<file path="config.mk">
export PLATFORM = ihp-sg13g2
export DESIGN_NAME = fpu_issue_arbiter
export DESIGN_NICKNAME = d
export VERILOG_FILES = /design/src/rtl/fpu_issue_arbiter.sv
export SDC_FILE = /design/constraint.sdc
export NUM_CORES = 1
export LEC_CHECK = 0
export BUFFER_PORTS_ARGS = -buffer_cell sg13g2_buf_2
export CORE_MARGIN = 22
export CORE_UTILIZATION = 30
export CTS_CLUSTER_DIAMETER = 30
export CTS_CLUSTER_SIZE = 5
export DETAILED_ROUTE_END_ITERATION = 10
export GPL_ROUTABILITY_DRIVEN = 0
export MAX_ROUTING_LAYER = Metal4
export PLACE_DENSITY = 0.57
export SYNTH_ARGS = -nofsm -noshare
export SYNTH_HDL_FRONTEND = slang
export SYNTH_SLANG_ARGS = --single-unit
</file>
<file path="constraint.sdc">
create_clock -name clk -period 6 [get_ports clk]
set_clock_uncertainty 0.2 [all_clocks]
set_input_delay 1.8 -clock clk [delete_from_list [all_inputs] [get_ports clk]]
set_output_delay 1.8 -clock clk [all_outputs]
set_load 0.01 [all_outputs]
</file>
<file path="src/rtl/fpu_issue_arbiter.sv">
// rtl/fpu_issue_arbiter.sv - two-requester round-robin issue arbiter and result router for the shared FPU
module fpu_issue_arbiter #(
  parameter int LAT = 4
) (
  input  logic        clk,
  input  logic        reset,
  input  logic        hold,
  input  logic        req0_valid,
  output logic        req0_ready,
  input  logic [31:0] req0_opa,
  input  logic [31:0] req0_opb,
  input  logic [2:0]  req0_op,
  input  logic [1:0]  req0_rmode,
  input  logic        req1_valid,
  output logic        req1_ready,
  input  logic [31:0] req1_opa,
  input  logic [31:0] req1_opb,
  input  logic [2:0]  req1_op,
  input  logic [1:0]  req1_rmode,
  output logic        fpu_start,
  output logic [31:0] fpu_opa,
  output logic [31:0] fpu_opb,
  output logic [2:0]  fpu_op,
  output logic [1:0]  fpu_rmode,
  input  logic [31:0] fpu_out,
  input  logic [4:0]  fpu_flags,
  output logic        rsp0_valid,
  output logic [31:0] rsp0_data,
  output logic [4:0]  rsp0_flags,
  output logic        rsp1_valid,
  output logic [31:0] rsp1_data,
  output logic [4:0]  rsp1_flags,
  output logic [4:0]  sticky0,
  output logic [4:0]  sticky1,
  input  logic        clr0,
  input  logic        clr1,
  output logic        busy
);

  logic           last;
  logic           issue_id;
  logic           grant_any;
  logic           grant_id;
  logic [LAT-1:0] tag_vld;
  logic [LAT-1:0] tag_id;
  logic           tail_rsp0;
  logic           tail_rsp1;

  // Ready is forced low during reset so every output reads 0 while it is held.
  always_comb begin
    req0_ready = 1'b0;
    req1_ready = 1'b0;
    if (!reset && !hold) begin
      if (req0_valid && req1_valid) begin
        req0_ready = last;
        req1_ready = ~last;
      end else begin
        req0_ready = req0_valid;
        req1_ready = req1_valid;
      end
    end
  end

  assign grant_any = (req0_valid & req0_ready) | (req1_valid & req1_ready);
  assign grant_id  = req1_valid & req1_ready;

  always_ff @(posedge clk or posedge reset) begin
    if (reset) begin
      last      <= 1'b1;
      fpu_start <= 1'b0;
      issue_id  <= 1'b0;
      fpu_opa   <= '0;
      fpu_opb   <= '0;
      fpu_op    <= '0;
      fpu_rmode <= '0;
    end else begin
      fpu_start <= grant_any;
      if (grant_any) begin
        last      <= grant_id;
        issue_id  <= grant_id;
        fpu_opa   <= grant_id ? req1_opa   : req0_opa;
        fpu_opb   <= grant_id ? req1_opb   : req0_opb;
        fpu_op    <= grant_id ? req1_op    : req0_op;
        fpu_rmode <= grant_id ? req1_rmode : req0_rmode;
      end
    end
  end

  // Tag pipe tracks the FPU datapath; its tail lines up with fpu_out.
  always_ff @(posedge clk or posedge reset) begin
    if (reset) begin
      tag_vld <= '0;
      tag_id  <= '0;
    end else begin
      tag_vld <= {tag_vld[LAT-2:0], fpu_start};
      tag_id  <= {tag_id[LAT-2:0], issue_id};
    end
  end

  assign tail_rsp0 = tag_vld[LAT-1] & ~tag_id[LAT-1];
  assign tail_rsp1 = tag_vld[LAT-1] &  tag_id[LAT-1];

  always_ff @(posedge clk or posedge reset) begin
    if (reset) begin
      rsp0_valid <= 1'b0;
      rsp0_data  <= '0;
      rsp0_flags <= '0;
      rsp1_valid <= 1'b0;
      rsp1_data  <= '0;
      rsp1_flags <= '0;
      sticky0    <= '0;
      sticky1    <= '0;
    end else begin
      rsp0_valid <= tail_rsp0;
      rsp1_valid <= tail_rsp1;
      if (tail_rsp0) begin
        rsp0_data  <= fpu_out;
        rsp0_flags <= fpu_flags;
      end
      if (tail_rsp1) begin
        rsp1_data  <= fpu_out;
        rsp1_flags <= fpu_flags;
      end
      // A clear coinciding with a response keeps that response's flags.
      sticky0 <= (clr0 ? 5'd0 : sticky0) | (rsp0_valid ? rsp0_flags : 5'd0);
      sticky1 <= (clr1 ? 5'd0 : sticky1) | (rsp1_valid ? rsp1_flags : 5'd0);
    end
  end

  assign busy = fpu_start | (|tag_vld) | rsp0_valid | rsp1_valid;

endmodule

</file>
# ---- Yosys cells after proc, flatten, opt, wreduce, memory -nomap -nowiden
# Cells that the tools add are included.
dict set report op_classes {
  mux 12
  n_bitwise 12
  n_reduce_logical 5
}
# cell count
set ops {}
lappend ops {{$mux 32} 2}
lappend ops {{$mux 5} 4}
lappend ops {{$or 5x5->5} 2}
lappend ops {{$and 1x1->1} 4}
lappend ops {{$mux 1} 4}
lappend ops {{$or 1x1->1} 4}
lappend ops {{$reduce_or 4->1} 1}
lappend ops {{$mux 3} 1}
lappend ops {{$logic_and 1x1->1} 2}
lappend ops {{$logic_not 1->1} 2}
lappend ops {{$mux 2} 1}
lappend ops {{$not 1->1} 2}
dict set report totals {
  regBits 166
  output_inout_bits 159
  elab_cells 46
}

# ---- Depth between registers and ports, before layout
dict set report logic_depth {
  word_depth 5
  mapped_depth 7
  ltp_nobuf 5
}

# ---- Least setup slack after synthesis
# OpenSTA, ideal clock, no wires.
dict set report synth_path {
  kind {input to output}
  from {input reset}
  to {output req1_ready}
  arrival_time_ns 2.215
  t_required_ns 4.000
  setup_slack_ns 1.785
  path_stages 5
  n_path_buf 2
  cell_sequence {nor2_2 nand3_1 buf_4 inv_16 buf_16}
}
dict set report synth_between {
  elab_chain_len 3
}
# element line_no
set synth_lines {}
lappend synth_lines {{start: declaration} 6} ;# input logic reset,
lappend synth_lines {{$logic_not 1->1 (no line)} -}
lappend synth_lines {{$logic_and 1x1->1} 53} ;# if (!reset && !hold) begin
lappend synth_lines {{$mux 1} 53}
lappend synth_lines {{end: declaration} 15} ;# output logic req1_ready,
# No other way between the ends.

# ---- Worst setup path after layout
# Ends and elaborated chain as after synthesis.

==> flow_summary.ini <==
[timing]
min_period_ns = 4.53
rsz0062_at_grt = false
final_max_slew_viol_count = 0
hold_slack_ns = -0.00562
tightest_slew_ns = 0.450
fin_setup_tns_ns = 0
drv_fanout = 1
slew_headroom_pct = 82.0
setup_violations = 0
post-route-period-util_pct = 75.5
finalHoldViolations = 1
fmax_mhz = 221

[finish]
postLayoutCoreUtil_pct = 40.8
area_growth_pct = 34.6
final_cell_mix = 340 x buf_2, 166 x dfrbpq_1, 92 x inv_1, 81 x buf_1, 80 x a22oi_1
final_common_cell = buf_2
nets = 1216
drive_gt1_share_pct = 44.3
fillers = 2647
antenna_cells = 0

[outcome]
status = finished with violations
failed_checks = hold timing, fanout limit

[routing]
drtIter0Drc = 171
first_pass_iters = 4
drc = 0
wl_per_cell_um = 34.4
drtAntennaViolNets = 0
viasPerCell = 5.60
route.final.wire_length_um = 35700
vias = 5816

[die]
start_util_pct = 30.3
die_x_um = 254
core_area_um2 = 43500
taps = 0
die_area_um2 = 64300
die_h_um = 254
placement_rows = 55
num_io_pins = 341

[cts]
clk_latency_ns = 0.37
cts_hold_buf = 3
cts_setup_buffers = 0
root_buffer = buf_8
cts_tree = done
cts_made_buffers = 49
cts_htree_levels = 5
ctsResizeCount = 0
cts_buffer_depth = 3
clk_pin_slew_ns = 0.03
cts_sinks = 166

[critical_path]
arrival_ns = 2.53
crit_path_end_kind = output port
path_class = input port to output port
cp_max_fo = 5
rr_endpoint = fpu_opb[15]
r2r-start = last
reg2reg_slack_ns = 3.67
worstPathRequired_ns = 4.00
cp-start-kind = input port
r2r_cells = 9

[global_route]
grt_pass1_vias = 6687
grt.overflow.total = 0
grt_max_degree = 17
grt_usage_pct = 10.1
grt_pass1_wl_um = 52000
antenna_found_initial = 0

[synth]
synth_area_leader_cell = dfrbpq_1
yosysWarnings = 1
syn_area_um2 = 13200
synth-xor-area-share_pct = 0
synth_area_per_cell_um2 = 22.0
synthMuxAreaShare_pct = 10.2
yosys.area_share.simple_pct = 4.66
synth_compound_area_share_pct = 14.3
yosysTopAreaCellShare_pct = 61.7
ys_seq_elements = 166
netlist_instances = 598
syn-num-nets = 780
yosys.cell_types.count = 21
synth_comb_area_leader = compound AO/OA/AOI/OAI gates
synth_area_leaders = dfrbpq_1 62%, mux2_1 10%, a21oi_2 7.6%
ys_seq_area_share_pct = 61.7

[placed_design]
dp_hpwl_um = 29300
portBuffers = 340

[pwr]
p_per_area_nw_per_um2 = 207
ir_worst_vdd_mv = 1.58
leakagePower_nw = 1750

[min_path]
whs_path_depth = 0
hp-class = register to register
hold_end = tag_id[1]
hp-start = tag_id[0]

[flow_run]
maxCapViolCount = 0
## routing by layer
| metal | wire length (µm) | global-route usage [%] | share of wire [%] | up-vias |
|---|---|---|---|---|
| Metal1 | - | - | - | 3050 |
| Metal2 | 16600 | 15.5 | 47 | 2720 |
| Metal3 | 18800 | 13.7 | 53 | 46 |
| Metal4 | 254 | 0 | 0.71 | 0 |
| Metal5 | 0 | - | 0 | - |
## where the power goes
group          switching, W  internal (W)
clock              0.000375      0.000793
sequential        0.0000942       0.00183
combinational      0.000276      0.000299
## worst max-delay path, cell delays in order
cell,delay [ns]
buf_2,0.06
nor2_2,0.09
nand3_1,0.40
inv_16,0.07
buf_2,0.11
## cell usage after synthesis (all sizes together)
cell type,number
dfrbpq,166
inv,87
a22oi,80
mux2,74
nand2,72
a21oi,69
buf,39
nor2,3
nand2b,2
and2,1
nand3,1
nor2b,1
nor3,1
nor4,1
o21ai,1
## stage by stage
step                power [W]  setup WS [ns]  instances  area, µm²
finish                0.00367           1.47       1038      17700
global route          0.00382           1.43       1038      17700
CTS                   0.00371           1.47       1038      17700
detailed placement    0.00252           1.47        980      16100
global placement      0.00252           1.47        980      16100
floorplan             0.00220          0.969        598      13200
## area by class of cell
class	count	area, µm²	share of cell area, %
Inverter	87	503	2.83
Clock inverter	6	32.7	0.184
Clock buffer	49	1500	8.48
Timing Repair Buffer	424	3720	21.0
Sequential cell	166	8130	45.9
Multi-Input combinational cell	306	3840	21.6
## how the worst max path moves through the flow
| stage | from | end | slack (ns) | cells past startpoint |
|---|---|---|---|---|
| floorplan | reset | fpu_op[0] | 0.97 | 1 |
| global placement | reset | req1_ready | 1.47 | 5 |
| detailed placement | reset | req1_ready | 1.47 | 5 |
| CTS | reset | req1_ready | 1.47 | 5 |
| global route | reset | req1_ready | 1.43 | 5 |
| finish | reset | req1_ready | 1.47 | 5 |
## registers in the layout, summed over array words and instances (netlist names)
register,cells
fpu_start,1
rsp0_valid,1
fpu_opa,32
fpu_op,3
last,1
tag_id,4
fpu_opb,32
rsp0_flags,5
tag_vld,4
rsp1_valid,1
sticky0,5
issue_id,1
rsp1_flags,5
sticky1,5
fpu_rmode,2
rsp0_data,32
rsp1_data,32
## cell families (layout without fill, tap and decap cells)
group / after synthesis / after routing
AO/OA/AOI/OAI: 150 / 150
flip-flops: 166 / 166
AND/OR/NAND/NOR: 82 / 82
multiplexers: 74 / 74
buffers and inverters: 126 / 566
No activity file was read; power rests on OpenSTA's default activity.
